<file path="src/rtl/sr_pkg.sv">
// -----------------------------------------------------------------------------
// sr_pkg
// Shared definitions for the SR flip-flop command driver.
//   - Command op encodings carried on cmd_op and stored in the FIFO.
//   - Driver FSM state type.
// -----------------------------------------------------------------------------
package sr_pkg;

    localparam logic [1:0] OP_HOLD = 2'b00;  // timed delay, s=r=0
    localparam logic [1:0] OP_RST  = 2'b01;  // drive r
    localparam logic [1:0] OP_SET  = 2'b10;  // drive s
    localparam logic [1:0] OP_BAD  = 2'b11;  // never stored, flagged as illegal

    typedef enum logic [1:0] {
        IDLE  = 2'b00,
        DRIVE = 2'b01,
        GAP   = 2'b10
    } state_t;

endpackage

</file>
<file path="src/rtl/sr_cmd_fifo.sv">
// -----------------------------------------------------------------------------
// sr_cmd_fifo
// Synchronous command FIFO with an occupancy counter and no bypass path.
// Ports:
//   clk   in   system clock
//   rst   in   synchronous active-high reset (flushes pointers and level)
//   push  in   write din at the tail (ignored while full)
//   pop   in   drop the head entry (ignored while empty)
//   din   in   WIDTH-bit entry to write
//   dout  out  head entry, valid while !empty
//   full  out  level == DEPTH
//   empty out  level == 0
//   level out  current occupancy, $clog2(DEPTH)+1 bits
// -----------------------------------------------------------------------------
module sr_cmd_fifo
    import sr_pkg::*;
#(
    parameter int DEPTH = 4,
    parameter int WIDTH = 6
) (
    input  logic                     clk,
    input  logic                     rst,
    input  logic                     push,
    input  logic                     pop,
    input  logic [WIDTH-1:0]         din,
    output logic [WIDTH-1:0]         dout,
    output logic                     full,
    output logic                     empty,
    output logic [$clog2(DEPTH):0]   level
);

    localparam int AW = $clog2(DEPTH);
    localparam int LW = AW + 1;
    localparam logic [LW-1:0] LVL_FULL = LW'(DEPTH);

    logic [WIDTH-1:0] r_mem [DEPTH];
    logic [AW-1:0]    r_wr_ptr;
    logic [AW-1:0]    r_rd_ptr;
    logic [LW-1:0]    r_level;

    logic             w_push;
    logic             w_pop;

    // Guarded strobes: a push while full or a pop while empty is dropped.
    assign w_push = push && !full;
    assign w_pop  = pop && !empty;

    assign full  = (r_level == LVL_FULL);
    assign empty = (r_level == {LW{1'b0}});
    assign level = r_level;
    assign dout  = r_mem[r_rd_ptr];

    // Storage write; contents need no reset because level gates every read.
    always_ff @(posedge clk) begin
        if (w_push) begin
            r_mem[r_wr_ptr] <= din;
        end
    end

    // Pointer and occupancy bookkeeping; pointers wrap naturally at DEPTH.
    always_ff @(posedge clk) begin
        if (rst) begin
            r_wr_ptr <= {AW{1'b0}};
            r_rd_ptr <= {AW{1'b0}};
            r_level  <= {LW{1'b0}};
        end else begin
            if (w_push) begin
                r_wr_ptr <= r_wr_ptr + AW'(1);
            end
            if (w_pop) begin
                r_rd_ptr <= r_rd_ptr + AW'(1);
            end
            case ({w_push, w_pop})
                2'b10:   r_level <= r_level + LW'(1);
                2'b01:   r_level <= r_level - LW'(1);
                default: r_level <= r_level;
            endcase
        end
    end

endmodule

</file>
<file path="src/rtl/sr_cmd_driver.sv">
// -----------------------------------------------------------------------------
// sr_cmd_driver
// Buffers set/reset/hold commands and replays each onto the s/r inputs of a
// clocked SR flop for a programmed number of cycles, with a one-cycle s=r=0
// gap between consecutive commands. s and r come from a single decoded op, so
// both can never be 1 together. Also tracks the flop's expected output.
// Ports:
//   clk         in   system clock
//   rst         in   synchronous active-high reset, overrides everything
//   cmd_valid   in   command offered
//   cmd_ready   out  !full; depends on FIFO state only
//   cmd_op      in   00 hold, 01 reset, 10 set, 11 illegal
//   cmd_len     in   drive duration in cycles, 0 behaves as 1
//   s, r        out  registered flop drives
//   busy        out  FSM not idle or FIFO not empty
//   err_illegal out  sticky, an op of 11 was accepted
//   q_model     out  expected flop q
//   q_known     out  q_model is meaningful (first set/reset has been seen)
//   level       out  FIFO occupancy
// -----------------------------------------------------------------------------
module sr_cmd_driver
    import sr_pkg::*;
#(
    parameter int DEPTH = 4,
    parameter int LEN_W = 4
) (
    input  logic                     clk,
    input  logic                     rst,
    input  logic                     cmd_valid,
    output logic                     cmd_ready,
    input  logic [1:0]               cmd_op,
    input  logic [LEN_W-1:0]         cmd_len,
    output logic                     s,
    output logic                     r,
    output logic                     busy,
    output logic                     err_illegal,
    output logic                     q_model,
    output logic                     q_known,
    output logic [$clog2(DEPTH):0]   level
);

    localparam int FW = 2 + LEN_W;
    localparam int LW = $clog2(DEPTH) + 1;

    state_t           r_state;
    logic [LEN_W-1:0] r_cnt;
    logic             r_s;
    logic             r_r;
    logic             r_err;
    logic             r_q;
    logic             r_qk;

    logic             w_full;
    logic             w_empty;
    logic [LW-1:0]    w_level;
    logic [FW-1:0]    w_dout;
    logic             w_accept;
    logic             w_push;
    logic             w_pop;
    logic [1:0]       w_head_op;
    logic [LEN_W-1:0] w_head_len;
    logic [LEN_W-1:0] w_load_cnt;

    assign cmd_ready = !w_full;
    assign w_accept  = cmd_valid && cmd_ready;
    // Illegal ops complete the handshake but never reach the FIFO.
    assign w_push    = w_accept && (cmd_op != OP_BAD);
    // Next command is taken from IDLE or straight out of the one-cycle GAP.
    assign w_pop     = ((r_state == IDLE) || (r_state == GAP)) && !w_empty;

    assign w_head_op  = w_dout[FW-1:LEN_W];
    assign w_head_len = w_dout[LEN_W-1:0];
    // Counter holds remaining cycles after the first, so len 0 and 1 both give one cycle.
    assign w_load_cnt = (w_head_len == {LEN_W{1'b0}}) ? {LEN_W{1'b0}}
                                                      : (w_head_len - LEN_W'(1));

    sr_cmd_fifo #(
        .DEPTH (DEPTH),
        .WIDTH (FW)
    ) u_fifo (
        .clk   (clk),
        .rst   (rst),
        .push  (w_push),
        .pop   (w_pop),
        .din   ({cmd_op, cmd_len}),
        .dout  (w_dout),
        .full  (w_full),
        .empty (w_empty),
        .level (w_level)
    );

    assign s           = r_s;
    assign r           = r_r;
    assign err_illegal = r_err;
    assign q_model     = r_q;
    assign q_known     = r_qk;
    assign level       = w_level;
    assign busy        = (r_state != IDLE) || (w_level != {LW{1'b0}});

    // Command sequencer, s/r drive, sticky error and flop output tracking.
    always_ff @(posedge clk) begin
        if (rst) begin
            r_state <= IDLE;
            r_cnt   <= {LEN_W{1'b0}};
            r_s     <= 1'b0;
            r_r     <= 1'b0;
            r_err   <= 1'b0;
            r_q     <= 1'b0;
            r_qk    <= 1'b0;
        end else begin
            if (w_accept && (cmd_op == OP_BAD)) begin
                r_err <= 1'b1;
            end

            // The flop samples the s/r currently presented, so follow them one edge later.
            if (r_s) begin
                r_q <= 1'b1;
            end else if (r_r) begin
                r_q <= 1'b0;
            end
            if (r_s || r_r) begin
                r_qk <= 1'b1;
            end

            case (r_state)
                IDLE, GAP: begin
                    if (w_pop) begin
                        r_state <= DRIVE;
                        r_cnt   <= w_load_cnt;
                        r_s     <= (w_head_op == OP_SET);
                        r_r     <= (w_head_op == OP_RST);
                    end else begin
                        r_state <= IDLE;
                        r_s     <= 1'b0;
                        r_r     <= 1'b0;
                    end
                end
                DRIVE: begin
                    if (r_cnt == {LEN_W{1'b0}}) begin
                        r_state <= GAP;
                        r_s     <= 1'b0;
                        r_r     <= 1'b0;
                    end else begin
                        r_cnt   <= r_cnt - LEN_W'(1);
                    end
                end
                default: begin
                    r_state <= IDLE;
                    r_s     <= 1'b0;
                    r_r     <= 1'b0;
                end
            endcase
        end
    end

endmodule

</file>
<file path="config.mk">
export PLATFORM = ihp-sg13g2
export DESIGN_NAME = sr_cmd_driver
export DESIGN_NICKNAME = d
export VERILOG_FILES = /design/src/rtl/sr_pkg.sv /design/src/rtl/sr_cmd_fifo.sv /design/src/rtl/sr_cmd_driver.sv
export SDC_FILE = /design/constraint.sdc
export NUM_CORES = 1
export LEC_CHECK = 0
export BUFFER_PORTS_ARGS = -buffer_cell sg13g2_buf_1
export CAP_MARGIN = 20
export CORE_MARGIN = 24
export CORE_UTILIZATION = 58
export CTS_BUF_LIST = sg13g2_buf_16
export CTS_CLUSTER_DIAMETER = 30
export DETAILED_ROUTE_END_ITERATION = 8
export GPL_TIMING_DRIVEN = 0
export PLACE_DENSITY = 0.81
export RECOVER_POWER = 25
export SYNTH_ARGS = -nofsm -noshare
export SYNTH_HDL_FRONTEND = slang
export SYNTH_SLANG_ARGS = --single-unit
</file>
<file path="constraint.sdc">
create_clock -name clk -period 1.5 [get_ports clk]
set_clock_uncertainty 0.2 [all_clocks]
set_input_delay 0.225 -clock clk [delete_from_list [all_inputs] [get_ports clk]]
set_output_delay 0.225 -clock clk [all_outputs]
set_load 0.005 [all_outputs]
</file>
==> qor.csv, run 1 <==
metric;value;unit
Detailed Route WL;6.31;mm
clk sinks;44;
CTS Buf Count;9;
RSZ-0062 raised after global routing;no;
peak fanout along the critical path;8;
CP required;1330;ps
YS warnings;1;
Die Area;16600;sq um
worst skew pair latency;160;ps
CTS tree;built;
post-CTS setup buffer count;0;
Post-Syn Area;3770;sq um
Metal2 WL;3.76;mm
vias per cell;5.74;
CTS max path bufs;2;
Tapcell Cnt;0;
Metal3 Wirelength;2.34;mm
Final Setup Violations;0;
fmax;0.727;GHz
Synth Flop Type;dfrbpq_1;
Buffers on Ports;17;
PD cells;926;nW/um^2
worst setup margin;124;ps
gpl congestion;0.475;
average size of a mapped cell;22.1;sq um
Placement Setup Slack;-15.2;ps
Crit. End Element;flop;
count leader, synth;dfrbpq_1;
Area Growth Syn to Fin;23.7;%
Initial Utilization;61.9;%
cell at the root of the clock tree;buf_16;
Seq/Total Area, Yosys;57.1;%
Worst Tran Pin Value;243;ps
Post-Place Cells;234;
post-route cell area;4670;sq um
vias;1419;
RR Startpoint;r_state[0];
MaxCap Viol Count;0;
Residual DRC;0;
Hold/Removal Path Class;in2reg;
hold_sp;rst;
Initial DRC Count;68;
crit start category;flop;
H-Tree Depth;3;
first-pass GRT wire length;10.0;mm
initial antenna violation count;0;
register bit total from synthesis;44;
Routed Metal4 length;216;microns
hold path depth;2;
P_leak;124;nW
Worst Setup SP;r_state[0];
drt wl/cell;25.6;microns
Final HPWL DP;4.80;mm
Distinct cells, synth;29;
DIE WIDTH;129;microns
I/O pin count;19;
max-fanout violation count;0;
nets@finish;254;
share of the synthesized area in the top cell type;57.1;%
worst vdd ir;4.49;mV
status;finished clean;
Die Height;129;microns
Final Hold Vio Count;0;
share of cells above drive strength 1;8.50;%
dominant cells by area after synthesis;dfrbpq_1 57%, mux2_1 13%, mux4_1 6.1%;
Reg2Reg Depth;5;
fin crit period;1380;ps
final std cells w/o fill;247;
Core Area;6100;sq um
largest net degree at the start of global routing;9;
first-pass iteration count of the detailed router;4;
Max Slew Vio Count;0;
Setup CP Type;reg2reg;
vias in the first global route;1489;
Worst-path clk slew;20;ps
row count;20;
Slew HR;90.3;%
Cells after Synth;171;
area post-placement;4230;sq um
post-route antenna net violation count;0;
reg2reg setup slack;120;ps
remaining global-route overflow;0;
cell taking the most area after synthesis;dfrbpq_1;
Final Cycle Share;91.8;%
number of diodes;0;
reg2reg end;r_cnt[1];
Synth top cells by count;44 x dfrbpq_1, 26 x mux2_1, 20 x nor2_1;
GRT Resource Usage Total;5.73;%
CP arrival;1210;ps
[cells in the final DEF, fill, tap and decap left out]
cell type | netlist | layout
tiehi | 1 | 44
dfrbpq_1 | 44 | 42
mux2_1 | 26 | 26
buf_1 | 2 | 21
nor2_1 | 20 | 20
buf_16 | 1 | 10
inv_1 | 5 | 9
o21ai_1 | 8 | 8
nor2b_1 | 7 | 7
nand2_1 | 6 | 6
mux4_1 | 6 | 6
a21oi_1 | 6 | 6
nor3_1 | 5 | 5
nand3_1 | 4 | 4
buf_4 | 4 | 4
buf_2 | 2 | 3
a22oi_1 | 3 | 3
nand3b_1 | 3 | 3
xnor2_1 | 3 | 3
nor4_1 | 2 | 2
or2_1 | 2 | 2
a221oi_1 | 2 | 2
nand2b_1 | 2 | 2
and2_1 | 2 | 2
dfrbpq_2 | 0 | 2
nor3_2 | 1 | 1
nor2b_2 | 1 | 1
nand4_1 | 1 | 1
xor2_1 | 1 | 1
a21o_1 | 1 | 1
[final cells by class]
| class | instances | area (sq um) |
|---|---|---|
| inverters | 5 | 27.2 |
| tie cells | 44 | 319 |
| repair buffers | 20 | 147 |
| flip-flops and latches | 44 | 2160 |
| fillers | 240 | 1430 |
| plain buffers | 9 | 136 |
| clock buffers | 9 | 408 |
| multi-input cells | 112 | 1450 |
| clock inverters | 4 | 21.8 |
[routing by layer]
layer / up-vias / GRT usage, % / share of wire (%)
Metal5: - / 0 / 0
Metal3: 29 / 7.38 / 37
Metal2: 638 / 16.4 / 59
Metal4: 0 / 0.315 / 3.4
Metal1: 752 / - / -
[power by group]
group	internal [W]	total, W	switching (W)
Sequential	0.00205	0.00222	0.000169
Combinational	0.000460	0.000857	0.000398
Clock	0.000879	0.00125	0.000367
Total	0.00339	0.00432	0.000934
[how the worst max path moves through the flow]
stage / endpoint / cells past startpoint / slack [ps]
after CTS: u_fifo.r_mem[1][0] / 7 / 10
after global placement: u_fifo.r_mem[0][1] / 6 / 160
after floorplan: r_cnt[2] / 6 / 260
after detailed placement: u_fifo.r_mem[1][0] / 7 / -20
after global routing: u_fifo.r_mem[0][4] / 7 / 30
final: r_cnt[1] / 5 / 120
[per-stage QoR]
| step | hold slack [ps] | utilization [%] | setup TNS, ps | power [W] |
|---|---|---|---|---|
| final | 36.9 | 76.5 | 0 | 0.00432 |
| after global routing | 43.2 | 76.5 | 0 | 0.00449 |
| after CTS | 40.3 | 76.5 | 0 | 0.00433 |
| after detailed placement | 87.0 | 69.4 | -71.5 | 0.00307 |
| after global placement | 77.6 | 69.0 | 0 | 0.00300 |
| after floorplan | 62.9 | - | 0 | 0.00284 |
[cells by family after synthesis]
family,share of synthesized area (%)
compound gates,5.33
flops,57.1
simple gates,12.9
xor+xnor,1.54
other cells,0.192
buf+inv,4.33
mux,18.6
[state kept, by name (all words and copies together) (netlist names), named ones only]
signal           cells
err_illegal          1
q_known              1
q_model              1
r                    1
r_cnt                4
r_state              2
s                    1
u_fifo.level         3
u_fifo.r_mem        24
u_fifo.r_rd_ptr      2
u_fifo.r_wr_ptr      2
[critical path, cell delays in order (launching register included)]
cell and delay, ps:
dfrbpq_1 270, nor2b_2 220, nor2b_1 220, nor2_1 130
o21ai_1 130, a21oi_1 80
[timing repair]
item / CTS / global route
endpoints found under the setup margin: 0 / 26
resized for setup: 0 / 3
hold buffers: 0 / 0
No activity file was read; power rests on OpenSTA's default activity.
==> inputs of run 2 (changes only) <==
ABC_AREA = 1   (was default)
CORE_UTILIZATION = 59   (was 58)
==> qor.csv, run 2 <==
metric;value;unit;change
PD cells;1000;nW/um^2;+8.1%
remaining global-route overflow;0;;unchanged
clk sinks;44;;unchanged
Buffers on Ports;17;;unchanged
Tapcell Cnt;0;;unchanged
largest net degree at the start of global routing;9;;unchanged
cell at the root of the clock tree;buf_16;;
GRT Resource Usage Total;5.52;%;-0.21 points
gpl congestion;0.465;;-2.0%
Seq/Total Area, Yosys;52.7;%;-4.4 points
vias;1835;;+29%
reg2reg setup slack;100;ps;-20 ps
Max Slew Vio Count;0;;unchanged
RSZ-0062 raised after global routing;no;;
number of diodes;0;;unchanged
switch share;27.3;%;+5.7 points
Slew HR;92.1;%;+1.8 points
worst setup margin;102;ps;-21.8 ps
Detailed Route WL;6.78;mm;+7.4%
Residual DRC;0;;unchanged
Most flops, register;u_fifo.r_mem;;
status;finished clean;;
max reg flops;24;;unchanged
Worst Tran Pin Value;199;ps;-44.6 ps
Post-Syn Area;4090;sq um;+8.4%
Reg area;2160;sq um;-0.17%
max-fanout violation count;0;;unchanged
Clock Power Share;24.7;%;-4.1 points
fin crit period;1400;ps;+21.8 ps
peak fanout along the critical path;8;;unchanged
first-pass iteration count of the detailed router;4;;unchanged
cell taking the most area after synthesis;dfrbpq_1;;
commonest cells after routing, fill and taps aside;60 x nand2_1, 44 x dfrbpq_1, 44 x tiehi, 28 x inv_1, 27 x o21ai_1;;
fmax;0.715;GHz;-1.6%
nets@finish;358;;+41%
YS warnings;1;;unchanged
worst vdd ir;5.79;mV;+29%
Cells after Synth;267;;+56%
RR Startpoint;u_fifo.level[0];;
Final Hold Vio Count;0;;unchanged
Final Setup Violations;0;;unchanged
Core Area;6590;sq um;+8.1%
Initial DRC Count;120;;+76%
vias per cell;5.23;;-9.0%
count leader, synth;nand2_1;;
Metal2 WL;4.01;mm;+6.8%
hold path depth;2;;unchanged
share of the synthesized area in the top cell type;52.7;%;-4.4 points
Worst-path clk slew;20;ps;about the same
# fillers;299;;+25%
register share of total power;47.8;%;-3.5 points
worst skew pair latency;160;ps;about the same
switching pwr;0.00138;W;+48%
initial antenna violation count;0;;unchanged
Area Growth Syn to Fin;23.5;%;
CTS max path bufs;2;;unchanged
Die Height;131;microns;+2.0%
Hold/Removal Path Class;reg2reg;;
Final Cycle Share;93.2;%;+1.5 points
share of cells above drive strength 1;13.7;%;+5.2 points
Power Total;0.00506;W;+17%
dominant cells by area after synthesis;dfrbpq_1 53%, nand2_1 11%, o21ai_1 6.0%;;
Metal3 Wirelength;2.65;mm;+13%
Post-CTS Hold Buffers;0;;unchanged
CP required;1320;ps;about the same
Synth top cells by count;61 x nand2_1, 44 x dfrbpq_1, 27 x o21ai_1;;
area of the multi-input gates;1630;sq um;+12%
DIE WIDTH;131;microns;+2.0%
I/O pin count;19;;unchanged
Routed Metal4 length;121;microns;-44%
hold_sp;q_known;;
Placement Setup Slack;-68.0;ps;-52.9 ps
register bit total from synthesis;44;;unchanged
Die Area;17200;sq um;+4.1%
average size of a mapped cell;15.3;sq um;-31%
Synth Flop Type;dfrbpq_1;;
Reg2Reg Depth;8;;+3
CP arrival;1220;ps;about the same
most common cell after layout, fill and taps aside;nand2_1;;
top sig layer;Metal4;;
CTS tree;built;;
CTS Buf Count;9;;unchanged
P_leak;129;nW;+3.4%
H-Tree Depth;3;;unchanged
combinational share of power;27.5;%;+7.7 points
P_int;0.00367;W;+8.4%
vias in the first global route;1808;;+21%
Hold EP;q_known;;
Distinct cells, synth;26;;-10%
first-pass GRT wire length;10.8;mm;+7.9%
Crit. End Element;flop;;
MaxCap Viol Count;0;;unchanged
drt wl/cell;19.3;microns;-24%
Setup CP Type;reg2reg;;
row count;21;;+5.0%
reg2reg end;u_fifo.r_mem[0][5];;
Initial Utilization;62.0;%;+0.14 points
crit start category;flop;;
Final HPWL DP;5.14;mm;+7.1%
post-route antenna net violation count;0;;unchanged
[run 2: critical path, stage by stage, from the launching register on]
cell and delay (ps):
dfrbpq_1 210, nor2_2 60, a21oi_2 90, nand2_2 130
nor2_2 100, nand2_2 90, buf_4 100, buf_1 150
o21ai_1 120
[run 2: cell type report]
class	count	area share [%]
tie cells	44	6.32
repair buffers	28	4.27
multi-input cells	185	32.2
flip-flops and latches	44	42.7
plain buffers	8	2.55
clock inverters	4	0.431
inverters	29	3.45
clock buffers	9	8.08
[run 2: cell families (layout without fill, tap and decap cells)]
kind of cell / count (synthesis) / in the layout / synth area share, %
xor+xnor: 3 / 3 / 1.06
compound gates: 55 / 55 / 13.0
other cells: 1 / 44 / 0.177
simple gates: 127 / 127 / 25.7
buf+inv: 37 / 78 / 7.41
flops: 44 / 44 / 52.7
[run 2: worst max-delay path by stage]
stage / startpoint / to / slack, ps / cells after the start
final: u_fifo.level[0] / u_fifo.r_mem[0][5] / 100 / 8
after global placement: u_fifo.level[0] / u_fifo.r_mem[3][4] / 210 / 9
after CTS: u_fifo.level[0] / u_fifo.r_mem[1][4] / 3 / 10
after global routing: u_fifo.level[0] / u_fifo.r_mem[0][4] / 9 / 8
after detailed placement: u_fifo.level[0] / u_fifo.r_mem[3][3] / -70 / 10
after floorplan: u_fifo.level[0] / u_fifo.r_mem[3][2] / 330 / 9
[run 2: metal layers]
layer   GRT usage [%]  up-vias
Metal1              -     1012
Metal2           15.1      796
Metal3           7.79       27
Metal4         0.0264        0
Metal5              0        -
[run 2: per-stage QoR]
step | hold slack (ps) | cells | setup TNS [ps] | cell area [sq um] | util [%]
floorplan | 66.8 | 310 | 0 | 4400 | -
global placement | 77.6 | 327 | 0 | 4530 | 68.6
detailed placement | 81.8 | 335 | -260 | 4580 | 69.5
CTS | 87.5 | 348 | 0 | 5020 | 76.1
global route | 95.4 | 351 | 0 | 5050 | 76.6
finish | 88.8 | 351 | 0 | 5050 | 76.6
[run 2: timing repair]
item	CTS	global route
setup buffers	0	3
setup endpoints to repair	5	20
gates resized for setup	1	5
pin swaps	0	3
[run 2: power by group through the flow]
stage | clock network [W] | registers (W) | logic [W]
5_1_grt | 0.00131 | 0.00245 | 0.00156
6_report | 0.00125 | 0.00242 | 0.00139
3_5_place_dp | 0 | 0.00243 | 0.00134
4_1_cts | 0.00126 | 0.00242 | 0.00136
3_3_place_gp | 0 | 0.00241 | 0.00127
2_1_floorplan | 0 | 0.00238 | 0.00102
==> inputs of run 3 (changes only) <==
CORE_ASPECT_RATIO = 0.6   (was default)
==> qor.csv, run 3 (synthesis gave the netlist of run 2 again) <==
metric;value;unit;change
I/O pin count;19;;unchanged
nets@finish;358;;unchanged
final std cells w/o fill;351;;unchanged
Post-Place Cells;335;;unchanged
final core occ;78.4;%;+1.7 points
Detailed Route WL;6.89;mm;+1.6%
Power Total;0.00506;W;about the same
share of cells above drive strength 1;14.2;%;+0.57 points
vias per cell;5.16;;-1.3%
GRT Resource Usage Total;5.84;%;+0.32 points
Metal2 WL;3.45;mm;-14%
CTS tree;built;;
status;finished clean;;
RSZ-0062 raised after global routing;no;;
Slew HR;92.0;%;-0.12 points
worst skew pair latency;160;ps;about the same
Final HPWL DP;5.39;mm;+5.0%
vias;1811;;-1.3%
clk sinks;44;;unchanged
Area Growth Syn to Fin;24.0;%;
H-Tree Depth;3;;unchanged
drt wl/cell;19.6;microns;+1.6%
Final Hold Vio Count;0;;unchanged
CP required;1330;ps;about the same
first-pass GRT wire length;11.4;mm;+5.3%
remaining global-route overflow;0;;unchanged
cell at the root of the clock tree;buf_16;;
CTS Buf Count;9;;unchanged
Core Area;6470;sq um;-1.8%
Post-CTS Hold Buffers;0;;unchanged
Buffers on Ports;17;;unchanged
# fillers;288;;-3.7%
first-pass iteration count of the detailed router;4;;unchanged
Initial Utilization;63.2;%;+1.1 points
Initial DRC Count;72;;-40%
most common cell after layout, fill and taps aside;nand2_1;;
worst vdd ir;9.60;mV;+66%
post-route cell area;5070;sq um;+0.43%
max-fanout violation count;0;;unchanged
number of diodes;0;;unchanged
Residual DRC;0;;unchanged
P_leak;120;nW;-6.8%
Reg area;2160;sq um;unchanged
area of the multi-input gates;1620;sq um;-0.22%
Hold/Removal Path Class;reg2reg;;
row count;16;;-24%
commonest cells after routing, fill and taps aside;61 x nand2_1, 44 x dfrbpq_1, 44 x tiehi, 28 x inv_1, 27 x o21ai_1;;
Die Area;17500;sq um;+1.5%
Worst-path clk slew;20;ps;about the same
PD cells;997;nW/um^2;-0.42%
Most flops, register;u_fifo.r_mem;;
peak fanout along the critical path;8;;unchanged
Crit. End Element;flop;;
Worst Tran Pin Value;202;ps;+3.07 ps
crit start category;flop;;
gpl congestion;0.469;;+0.82%
Max Slew Vio Count;0;;unchanged
Die Height;112;microns;-14%
Metal3 Wirelength;3.23;mm;+22%
initial antenna violation count;0;;unchanged
MaxCap Viol Count;0;;unchanged
vias in the first global route;1965;;+8.7%
largest net degree at the start of global routing;9;;unchanged
post-route antenna net violation count;0;;unchanged
fin crit period;1380;ps;-20.3 ps
Setup CP Type;reg2reg;;
area post-placement;4580;sq um;unchanged
Final Setup Violations;0;;unchanged
CP arrival;1200;ps;-20 ps
fmax;0.726;GHz;+1.5%
Tapcell Cnt;0;;unchanged
Routed Metal4 length;215;microns;+78%
DIE WIDTH;155;microns;+18%
max reg flops;24;;unchanged
CTS max path bufs;2;;unchanged
Final Cycle Share;91.8;%;-1.4 points
[run 3: layout make-up]
cell class | count | share of cell area (%)
buffer | 8 | 2.54
inverter | 29 | 3.43
multi-input combinational | 185 | 32.0
tie | 44 | 6.29
sequential | 44 | 42.5
clock inverter | 4 | 0.429
clock buffer | 9 | 8.05
timing repair buffer | 28 | 4.76
[run 3: per-layer routing]
metal	GRT usage [%]	vias up	share of wire, %
Metal1	-	1015	-
Metal4	0.133	0	3.1
Metal3	10.3	35	47
Metal2	13.3	761	50
Metal5	0	-	0
[run 3: report_power, final]
| part | switching, W | internal (W) | total [W] |
|---|---|---|---|
| registers | 0.000180 | 0.00223 | 0.00241 |
| logic | 0.000825 | 0.000587 | 0.00141 |
| clock network | 0.000355 | 0.000878 | 0.00123 |
[run 3: through the flow]
step	setup slack [ps]	hold slack, ps	setup TNS (ps)
finish	122	85.4	0
global route	10.5	94.9	0
floorplan	333	66.8	0
CTS	24.9	83.5	0
detailed placement	-63.3	82.4	-253
global placement	214	77.6	0
[run 3: worst max-delay path: stages (launching register included)]
cell and delay (ps):
dfrbpq_1 210, nor2_2 80, a21oi_2 90, nand2_2 110, inv_4 50, nand2_2 60
inv_2 50, nand2_2 90, buf_8 100, buf_4 100, o21ai_1 100
[run 3: worst paths after layout]
| check | start | endpoint | slack (ps) | cells after the start |
|---|---|---|---|---|
| setup reg to reg | u_fifo.level[0] | u_fifo.r_mem[1][4] | 120 | 10 |
| hold reg to reg | u_fifo.r_mem[1][1] | u_fifo.r_mem[1][1] | 90 | 2 |
| hold / removal | u_fifo.r_mem[1][1] | u_fifo.r_mem[1][1] | 90 | 2 |
| setup / recovery | u_fifo.level[0] | u_fifo.r_mem[1][4] | 120 | 10 |
[run 3: timing repair]
action	4_1_cts	5_1_grt
endpoints found under the setup margin	8	21
setup buffers	0	3
pin swaps	0	2
resized for setup	2	6
